===== config.mk =====
export PLATFORM = asap7
export DESIGN_NAME = vga_tile_display
export DESIGN_NICKNAME = d
export VERILOG_FILES = /design/src/rtl/vga_tile_display.sv
export SDC_FILE = /design/constraint.sdc
export NUM_CORES = 1
export LEC_CHECK = 0
export BUFFER_PORTS_ARGS = -buffer_cell BUFx2_ASAP7_75t_R
export CAP_MARGIN = 25
export CORE_AREA = 1.5 1.5 11.8 12
export CORNER = TC
export DETAILED_ROUTE_END_ITERATION = 8
export DIE_AREA = 0 0 13.3 13.5
export PLACE_DENSITY = 0.76
export SYNTH_ARGS = -nofsm -noshare
export SYNTH_HDL_FRONTEND = slang
export SYNTH_SLANG_ARGS = --single-unit
export TNS_END_PERCENT = 1

===== constraint.sdc =====
# times in ps, capacitances in fF
create_clock -name clk -period 340 [get_ports clk]
set_input_delay 0 -clock clk [delete_from_list [all_inputs] [get_ports clk]]
set_output_delay 0 -clock clk [all_outputs]
set_load 10 [all_outputs]

===== src/rtl/vga_tile_display.sv =====
// Tile-mapped VGA driver: programmable timing and pixel divider, screen-memory then bitmap-memory fetch.
// RGB and syncs leave through a 3-tick pixel pipeline, so both stay aligned.
module vga_tile_display #(
    parameter int          H_ACTIVE  = 640,
    parameter int          H_FP      = 16,
    parameter int          H_SYNC    = 96,
    parameter int          H_BP      = 48,
    parameter int          V_ACTIVE  = 480,
    parameter int          V_FP      = 10,
    parameter int          V_SYNC    = 2,
    parameter int          V_BP      = 33,
    parameter logic        HSYNC_POL = 1'b0,
    parameter logic        VSYNC_POL = 1'b0,
    parameter int          PIX_DIV   = 2,
    parameter int          TILE_LOG2 = 4,
    parameter int          CHAR_W    = 3,
    parameter int          SCR_AW    = 11,
    parameter logic [7:0]  BG_COLOR  = 8'h00
) (
    input  logic                            clk,
    input  logic                            reset,
    input  logic                            display_en,
    input  logic [CHAR_W-1:0]               character,
    input  logic [7:0]                      colorValue,
    output logic [SCR_AW-1:0]               screenAddr,
    output logic [CHAR_W+2*TILE_LOG2-1:0]   bitmapAddr,
    output logic [2:0]                      red,
    output logic [2:0]                      green,
    output logic [1:0]                      blue,
    output logic                            hsync,
    output logic                            vsync,
    output logic                            frame_start,
    output logic [10:0]                     hcount,
    output logic [9:0]                      vcount
);

    localparam int H_TOTAL = H_ACTIVE + H_FP + H_SYNC + H_BP;
    localparam int V_TOTAL = V_ACTIVE + V_FP + V_SYNC + V_BP;
    localparam int COLS    = H_ACTIVE >> TILE_LOG2;
    localparam int DIV_W   = (PIX_DIV > 1) ? $clog2(PIX_DIV) : 1;

    logic [DIV_W-1:0]     div_cnt;
    logic [DIV_W-1:0]     div_nxt;
    logic                 pix_en;

    logic                 act0;
    logic                 hs0;
    logic                 vs0;
    logic [SCR_AW-1:0]    scr_addr0;

    logic [TILE_LOG2-1:0] xoff1;
    logic [TILE_LOG2-1:0] yoff1;
    logic                 act1, hs1, vs1;
    logic                 act2, hs2, vs2;

    // pix_en is registered so it is low in reset, even when PIX_DIV is 1.
    always_comb begin
        div_nxt = (div_cnt == DIV_W'(PIX_DIV - 1)) ? '0 : div_cnt + 1'b1;
    end

    always_ff @(posedge clk or posedge reset) begin
        if (reset) begin
            div_cnt <= '0;
            pix_en  <= 1'b0;
        end else begin
            div_cnt <= div_nxt;
            pix_en  <= (div_nxt == DIV_W'(PIX_DIV - 1));
        end
    end

    always_ff @(posedge clk or posedge reset) begin
        if (reset) begin
            hcount <= '0;
            vcount <= '0;
        end else if (pix_en) begin
            if (hcount == 11'(H_TOTAL - 1)) begin
                hcount <= '0;
                vcount <= (vcount == 10'(V_TOTAL - 1)) ? '0 : vcount + 1'b1;
            end else begin
                hcount <= hcount + 1'b1;
            end
        end
    end

    assign frame_start = pix_en && (hcount == '0) && (vcount == '0);

    always_comb begin
        act0 = (hcount < 11'(H_ACTIVE)) && (vcount < 10'(V_ACTIVE));
        hs0  = ((hcount >= 11'(H_ACTIVE + H_FP)) && (hcount < 11'(H_ACTIVE + H_FP + H_SYNC)))
               ? HSYNC_POL : ~HSYNC_POL;
        vs0  = ((vcount >= 10'(V_ACTIVE + V_FP)) && (vcount < 10'(V_ACTIVE + V_FP + V_SYNC)))
               ? VSYNC_POL : ~VSYNC_POL;
        // Arithmetic is done modulo 2**SCR_AW, matching the address truncation.
        scr_addr0 = SCR_AW'(vcount >> TILE_LOG2) * SCR_AW'(COLS) + SCR_AW'(hcount >> TILE_LOG2);
    end

    always_ff @(posedge clk or posedge reset) begin
        if (reset) begin
            screenAddr <= '0;
            xoff1      <= '0;
            yoff1      <= '0;
            act1       <= 1'b0;
            hs1        <= ~HSYNC_POL;
            vs1        <= ~VSYNC_POL;
            bitmapAddr <= '0;
            act2       <= 1'b0;
            hs2        <= ~HSYNC_POL;
            vs2        <= ~VSYNC_POL;
            red        <= '0;
            green      <= '0;
            blue       <= '0;
            hsync      <= ~HSYNC_POL;
            vsync      <= ~VSYNC_POL;
        end else if (pix_en) begin
            screenAddr <= scr_addr0;
            xoff1      <= hcount[TILE_LOG2-1:0];
            yoff1      <= vcount[TILE_LOG2-1:0];
            act1       <= act0;
            hs1        <= hs0;
            vs1        <= vs0;

            bitmapAddr <= {character, yoff1, xoff1};
            act2       <= act1;
            hs2        <= hs1;
            vs2        <= vs1;

            if (!act2)
                {red, green, blue} <= 8'h00;
            else if (display_en)
                {red, green, blue} <= colorValue;
            else
                {red, green, blue} <= BG_COLOR;
            hsync      <= hs2;
            vsync      <= vs2;
        end
    end

endmodule


# Yosys cells after proc, flatten, opt, wreduce, memory -nomap -nowiden
# Cells that the tools add are included.
# op_classes
addsub	4
multipliers	1
magnitude_cmp	6
eq_ne	2
mux	11
reduce_logical	8
# ops
cell	n
11-bit by 10-bit < comparator with 1-bit output, second input constant	2
10-bit by 9-bit < comparator with 1-bit output, second input constant	2
3-bit two-way mux	4
11-bit by 1-bit adder with 11-bit output, second input constant	1
11-bit by 7-bit adder with 11-bit output	1
11-bit by 10-bit equality test with 1-bit output, second input constant	1
11-bit by 10-bit >= comparator with 1-bit output, second input constant	1
11-bit logical NOT	1
11-bit two-way mux	1
10-bit by 1-bit adder with 10-bit output, second input constant	1
10-bit equality test, second input constant	1
10-bit by 9-bit >= comparator with 1-bit output, second input constant	1
10-bit logical NOT	1
10-bit two-way mux	1
6-bit by 3-bit multiplier with 8-bit output, second input constant	1
1-bit logical AND	5
2-bit two-way mux	2
1-bit two-way mux	3
2-bit AND reduction	1
1-bit adder, second input constant	1
# word_totals
register_bits	68
in_bits	14
out_inout_bits	54
word_cells	50

# Longest topological paths before layout
# Gate-level depths: netlist (run 1).
# logic_depth
word_depth	3
depth_mapped	9
depth_no_buf	8

# Worst setup path after synthesis (run 1)
# OpenSTA, ideal clock, no wires.
# synth_path
path_kind	reg-to-reg
from	register vcount[7]
to	register screenAddr[9]
setup_ps	22.6
arrival_time_ps	337.3
t_required_ps	317.4
path_slack_ps	-19.9
path_stages_with_launch	10
path_buffers	1
synth_period_minus_slack_ps	359.9
path_cell_list	DFFASRHQNx1 BUFx2 XNOR2x2 OR2x2 FAx1 XOR2x2 AND3x1 OA21x2 AND4x1 AO221x1
# synth_between
elab_chain_cells	2
# synth_rtl
element	line_no	source
start: declaration	34	output logic [9:0] vcount
start signal: assignment	78	vcount <= (vcount == 10'(V_TOTAL - 1)) ? '0 : vcount + 1'b1;
6-bit by 3-bit multiplier with 8-bit output	94	scr_addr0 = SCR_AW'(vcount >> TILE_LOG2) * SCR_AW'(COLS) + SCR_AW'(hcount >> TILE_LOG2);
11-bit by 7-bit adder with 11-bit output	94	
end signal: assignment	115	screenAddr <= scr_addr0;
end: declaration	25	output logic [SCR_AW-1:0] screenAddr,
# Every way passes these cells.
# A chain may end at the register's enable or synchronous reset.

# Worst setup path in the final report (run 1)
# Same ends and word-level chain as after synthesis.

==> qor.yml, run 1 <==
critPathRequiredTime_ps: 392
hold_class: "in -> async"
syn_area_per_cell_sq_um: 0.149
io_buffers: 67
grt_max_degree: 54
ir_drop_uv: 3170
cp_cell_sequence: "BUFx3 -> XNOR2x2 -> OR2x2 -> FAx1 -> XOR2x2 -> AND3x1 -> OA21x2 -> AND4x1 -> AO221x1"
num_io_pins: 68
numCtsBuffers: 9
grt_pass1_wl_microns: 1760
clk-insertion-delay-late_ps: 66
skew_ps: 6.23
instances_no_fill: 626
insertedDiodeCount: 0
ys_warn_count: 1
dieArea_sq_um: 180
final_layout_size_suffix_gt1_share_pct: 43.6
dp.cells: 552
dieWidth_microns: 13.3
worst_pin_slew_ps: 195
startpoint: "vcount[7]"
ys_async_sr_fraction_pct: 100
fin_crit_ps: 337
grt_pass1_vias: 3638
crit_path_end_kind: "register"
fmax_mhz: 2970
use_m2_pct: 16.0
slowest_delay_ps: 70
p_leak_nw: 60.1
status: "complete, no violations"
maxCapViolations: 0
startpoint_type: "register"
synthDistinctLibCells: 34
synth_top_cell_area_share_pct: 49.5
synthTopCellsByArea: "DFFASRHQNx1, OA21x2, NAND2x1, INVx1, XNOR2x2"
overflow: 0
finalSetupViolations: 0
arrival_ps: 389
routedWlPerCell_microns: 1.71
via_per_inst: 6.07
synth_largest_area_cell: "DFFASRHQNx1"
tns_ps: 0
synth_seq_area_share_pct: 49.5
final_cell_area_sq_um: 68.1
initial_core_util_pct: 49.5
cts-root-buf: "BUFx2"
synth.most_common_cell: "DFFASRHQNx1"
cts.clk_slew.worst_paths_ps: 40
synth_seq_cells: 68
use_m3_pct: 15.6
ant_nets: 0
synthCells: 349
dpl.hpwl_microns: 759
grt.total_usage_pct: 7.52
cts_buffer_depth: 2
p_per_area_nw_per_um2: 5080
gp_congestion: 0.496
clock_sinks: 68
grt_busiest_layer: "M2"
htree_levels: 3
period_share_pct: 99.0
fp-row-count: 38
netlist_top_cells_count: "DFFASRHQNx1, INVx1, NAND2x1"
placed_area_sq_um: 61.7
cp_slowest_cell: "DFFASRHQNx1"
worst-setup-path-type: "reg -> reg"
netlist_area_sq_um: 52.1
r2r_start: "vcount[7]"
slew_headroom_pct: 39.0
post-route-util_pct: 64.7
hold_violations: 0
rsz0062_at_grt: "true"
dieHeight_microns: 13.5
wirelength_microns: 1070
dr_total_vias: 3800
syn2layout_area_growth_pct: 30.9
first_iter_violations: 70
critPathMaxFanout: 3
maxSlewViolCount: 0
first_pass_iters: 4
final_nets: 562
core_area_sq_um: 105
cts_tree: "done"
synth-main-ff-cell: "DFFASRHQNx1"
remaining_drc_errors: 0
grtUsagem4_pct: 2.25
-- timing repair --
item,CTS,global route
setup buffers,11,0
hold buffers,47,0
setup endpoints to repair,1,3
pin swaps,0,3
resized for setup,7,0
hold endpoints to repair,45,0
-- layout make-up --
cell class / count / area (sq um)
inverters: 61 / 2.71
multi-input cells: 194 / 21.6
fillers: 551 / 37.1
clock buffers: 11 / 1.06
well taps: 76 / 2.22
repair buffers: 143 / 11.1
clock inverters: 5 / 0.700
tie cells: 68 / 2.97
flip-flops and latches: 68 / 25.8
-- registers in the layout (all words and copies together) (netlist names) --
register,flops
pix_en,1
vsync,1
xoff1,4
hs1,1
hsync,1
bitmapAddr,11
vs1,1
hs2,1
vs2,1
hcount,11
green,3
vcount,10
red,3
blue,2
screenAddr,11
yoff1,4
act1,1
act2,1
-- through the flow --
stage | hold WS, ps | setup slack, ps | total power [mW]
after detailed placement | 23.9 | 19.8 | 0.187
after global placement | 23.9 | 25.9 | 0.187
after global routing | 2.08 | -6.07 | 0.359
after CTS | 5.04 | 1.07 | 0.348
after floorplan | 7.14 | -3.51 | 0.180
final | 3.31 | 3.48 | 0.346
-- power by group --
group / leakage [nW] / internal [mW] / total [mW] / switching [mW]
sequential: 11.0 / 0.154 / 0.155 / 0.000582
combinational: 47.2 / 0.0125 / 0.0358 / 0.0232
clock: 1.83 / 0.0602 / 0.156 / 0.0955
-- final timing paths --
| kind | to | slack (ps) | depth (start not counted) |
|---|---|---|---|
| max reg2reg | screenAddr[9] | 3 | 9 |
| min in group clk | green[0] | 9 | 5 |
| min | green[0] | 3 | 4 |
| min reg2reg | hs2 | 50 | 1 |
| max | screenAddr[9] | 3 | 9 |
| max in group asynchronous | vcount[4] | 219 | 5 |
-- layer usage --
metal  routed length (microns)  vias up
M1                           -     1443
M7                           0        -
M3                         551      217
M4                          89       52
M5                          54        0
M2                         375     2088
M6                           0        0
-- layout by cell type (no fill, tap or decap), types with 3 or more instances in the layout --
cell type	n
BUFx2	122
DFFASRHQNx1	68
TIEHIx1	68
INVx1	58
NAND2x1	31
OA21x2	30
BUFx3	26
XNOR2x2	15
AND2x2	14
OR3x1	13
AO21x1	11
AO22x1	8
OR4x1	7
XOR2x2	6
AND3x1	6
NOR2x1	6
OAI21x1	5
AND4x1	5
AOI21x1	4
OR2x2	4
OR5x1	4
BUFx6f	4
INVx2	3
AND5x1	3
MAJx2	3
AO221x1	3
FAx1	3
INVx5	3
-- critical path: cells and delay by family (launching register included) --
family          cells  cell delay [ps]
simple gates        3               86
compound gates      2               48
xor+xnor            2               68
fa+ha+maj           1               28
buf+inv             1               23
flops               1               70
-- kinds of logic after synthesis --
group / synth area share, %
and+or+nand+nor: 17.0
buffers and inverters: 8.93
AOI/OAI and AO/OA: 15.5
DFF: 49.5
xor gates and xnor gates: 7.14
adders and majority gates: 1.93
other: 0.0840
Note: power is estimated with default switching activity, not from simulation.
==> inputs of run 2 (changes only) <==
--- a/config.mk
+++ b/config.mk
@@ -9,9 +9,11 @@
 export CAP_MARGIN = 25
 export CORE_AREA = 1.5 1.5 11.8 12
 export CORNER = TC
+export CTS_BUF_LIST = BUFx8_ASAP7_75t_R BUFx16f_ASAP7_75t_R
 export DETAILED_ROUTE_END_ITERATION = 8
 export DIE_AREA = 0 0 13.3 13.5
 export PLACE_DENSITY = 0.76
+export SETUP_SLACK_MARGIN = 30.0
 export SYNTH_ARGS = -nofsm -noshare
 export SYNTH_HDL_FRONTEND = slang
 export SYNTH_SLANG_ARGS = --single-unit
==> constraint.sdc (replaced) <==
# times in ps, capacitances in fF
create_clock -name clk -period 340 [get_ports clk]
set_input_delay 34 -clock clk [delete_from_list [all_inputs] [get_ports clk]]
set_output_delay 34 -clock clk [all_outputs]
set_load 10 [all_outputs]
==> run 2 against run 1 <==
Effect of this change:
- the flow now finishes with violations (setup timing)
- final area shrank 3.2%
- die area is the same
- clock skew shrank 1.9 ps
- power up 14%
- combinational power shrank 20%
- clock power rose by 34%
- wire length is 8.3% lower
- critical path type is now reg -> out
- critical endpoint is now frame_start
==> qor.yml, run 2 (synthesis results as in run 1) <==
cts_buffer_depth: 2  # unchanged
grt_pass1_vias: 3318  # was 3638
startpoint_type: "register"  # unchanged
first_iter_violations: 63  # was 70
cp_slowest_cell: "DFFASRHQNx1"  # unchanged
dr_total_vias: 3538  # was 3800
p_switching_mw: 0.115  # was 0.119 mW
initial_core_util_pct: 49.5  # unchanged
fp-row-count: 38  # unchanged
first_pass_iters: 2  # was 4
power_frac_clock_pct: 53.0  # was 44.9%
violations: "setup timing"
hold_violations: 0  # unchanged
p_seq_share_pct: 39.8  # was 44.7%
cts_tree: "done"  # unchanged
remaining_drc_errors: 0  # unchanged
cts-root-buf: "BUFx8"  # was BUFx2
maxSlewViolCount: 0  # unchanged
crit_path_end_kind: "primary output"  # was register
final_nets: 520  # was 562
cp_cell_sequence: "BUFx3 -> AND4x1 -> AND4x1 -> AND5x1 -> AND5x1 -> BUFx6f"  # was BUFx3 -> XNOR2x2 -> OR2x2 -> FAx1 -> XOR2x2 -> AND3x1 -> OA21x2 -> AND4x1 -> AO221x1
rsz0062_at_grt: "true"  # unchanged
comb_power_share_pct: 7.3  # was 10.3%
fmax_mhz: 2890  # was 2970 MHz
layout_common_cells: "BUFx2, DFFASRHQNx1, TIEHIx1"  # unchanged
p_leak_nw: 58.4  # was 60.1 nW
total_power_mw: 0.395  # was 0.346 mW
grt_pass1_wl_microns: 1600  # was 1760 microns
dpl.hpwl_microns: 748  # was 759 microns
grt_max_degree: 54  # unchanged
insertedDiodeCount: 0  # unchanged
p_per_area_nw_per_um2: 5980  # was 5080 nW/um^2
fin_ws_ps: -6.34  # was 3.48 ps
final_common_cell: "BUFx2"  # unchanged
period_share_pct: 102  # was 99.0%
hold_slack_ps: 1.82  # was 3.31 ps
htree_levels: 3  # unchanged
critPathMaxFanout: 2  # was 3
swShare_pct: 29.0  # was 34.4%
slew_headroom_pct: 54.0  # was 39.0%
slowest_delay_ps: 62  # was 70 ps
routedWlPerCell_microns: 1.68  # was 1.71 microns
ant_nets: 0  # unchanged
m2_length_microns: 370  # was 375 microns
skew_ps: 4.31  # was 6.23 ps
fin_crit_ps: 346  # was 337 ps
final_layout_size_suffix_gt1_share_pct: 39.8  # was 43.6%
core_area_sq_um: 105  # unchanged
cts.clk_slew.worst_paths_ps: 16  # was 40 ps
arrival_ps: 312  # was 389 ps
critPathRequiredTime_ps: 306  # was 392 ps
finalSetupViolations: 1  # was 0
wl_m4_microns: 74  # was 89 microns
dieWidth_microns: 13.3  # unchanged
numCtsBuffers: 9  # unchanged
status: "finished with violations"  # was complete, no violations
ir_drop_uv: 3140  # was 3170 uV
maxCapViolations: 0  # unchanged
dieArea_sq_um: 180  # unchanged
wirelength_microns: 982  # was 1070 microns
clock_sinks: 68  # unchanged
hold_class: "in -> reg"  # was in -> async
num_io_pins: 68  # unchanged
r2r_setup_slack_ps: 4  # was 3 ps
dieHeight_microns: 13.5  # unchanged
overflow: 0  # unchanged
worst-setup-path-type: "reg -> out"  # was reg -> reg
grt.total_usage_pct: 6.86  # was 7.52%
via_per_inst: 6.06  # was 6.07
syn2layout_area_growth_pct: 26.6  # was 30.9%
gp_congestion: 0.503  # was 0.496
io_buffers: 67  # unchanged
clk-insertion-delay-late_ps: 54  # was 66 ps
wl_m3_microns: 485  # was 551 microns
worst_pin_slew_ps: 147  # was 195 ps
p_int_mw: 0.280  # was 0.227 mW
reg_top3: "bitmapAddr (11), hcount (11), screenAddr (11)"  # unchanged
## run 2: per-layer routing
layer,part of all wire (%),vias up,global-route usage (%)
M3,49,202,13.9
M1,-,1359,-
M5,5.3,0,3.08
M7,0,-,0
M4,7.5,55,1.97
M6,0,0,0
M2,38,1922,14.7
## run 2: critical path: cells and delay by family (launching register included)
kind / cells / cell delay (ps)
flip-flops: 1 / 62
AND/OR/NAND/NOR: 4 / 146
buffers and inverters: 2 / 49
## run 2: final timing paths
check / from / to / cells past startpoint
setup / recovery: vcount[5] / frame_start / 6
hold / removal: colorValue[5] / red[0] / 2
setup reg to reg: vcount[7] / screenAddr[9] / 9
hold reg to reg: hs1 / hs2 / 1
max in group asynchronous: reset / hs1 / 3
min in group asynchronous: reset / blue[0] / 2
## run 2: power groups by stage
stage          Combinational (mW)  Sequential, mW  Clock (mW)
6_report                   0.0287           0.157       0.209
5_1_grt                    0.0305           0.157       0.219
2_1_floorplan              0.0195           0.161           0
3_5_place_dp               0.0267           0.161           0
3_3_place_gp               0.0264           0.161           0
4_1_cts                    0.0283           0.157       0.212
## run 2: metrics by stage
stage	setup TNS, ps	instance area, sq um	utilization (%)	cells	setup slack, ps
2_1_floorplan	-3.51	55.2	-	416	-3.51
3_3_place_gp	0	62.0	58.9	553	21.5
3_5_place_dp	0	62.0	58.9	553	16.0
4_1_cts	-5.44	65.5	62.2	582	-5.44
5_1_grt	-19.1	65.9	62.6	584	-12.5
6_report	-6.34	65.9	62.6	584	-6.34
## run 2: repair_timing
item,in CTS,in global routing
pin swaps,10,9
hold endpoints to repair,8,2
gates resized for setup,5,8
endpoints found under the setup margin,5,11
hold buffers,8,2
setup buffers,5,0
## run 2: final cells by class
cell class / instances / area [sq um]
clock buffers: 11 / 1.92
clock inverters: 5 / 0.423
inverters: 61 / 2.74
well taps: 76 / 2.22
tie cells: 68 / 2.97
multi-input cells: 194 / 21.8
flip-flops and latches: 68 / 25.8
fillers: 549 / 39.3
repair buffers: 101 / 8.11
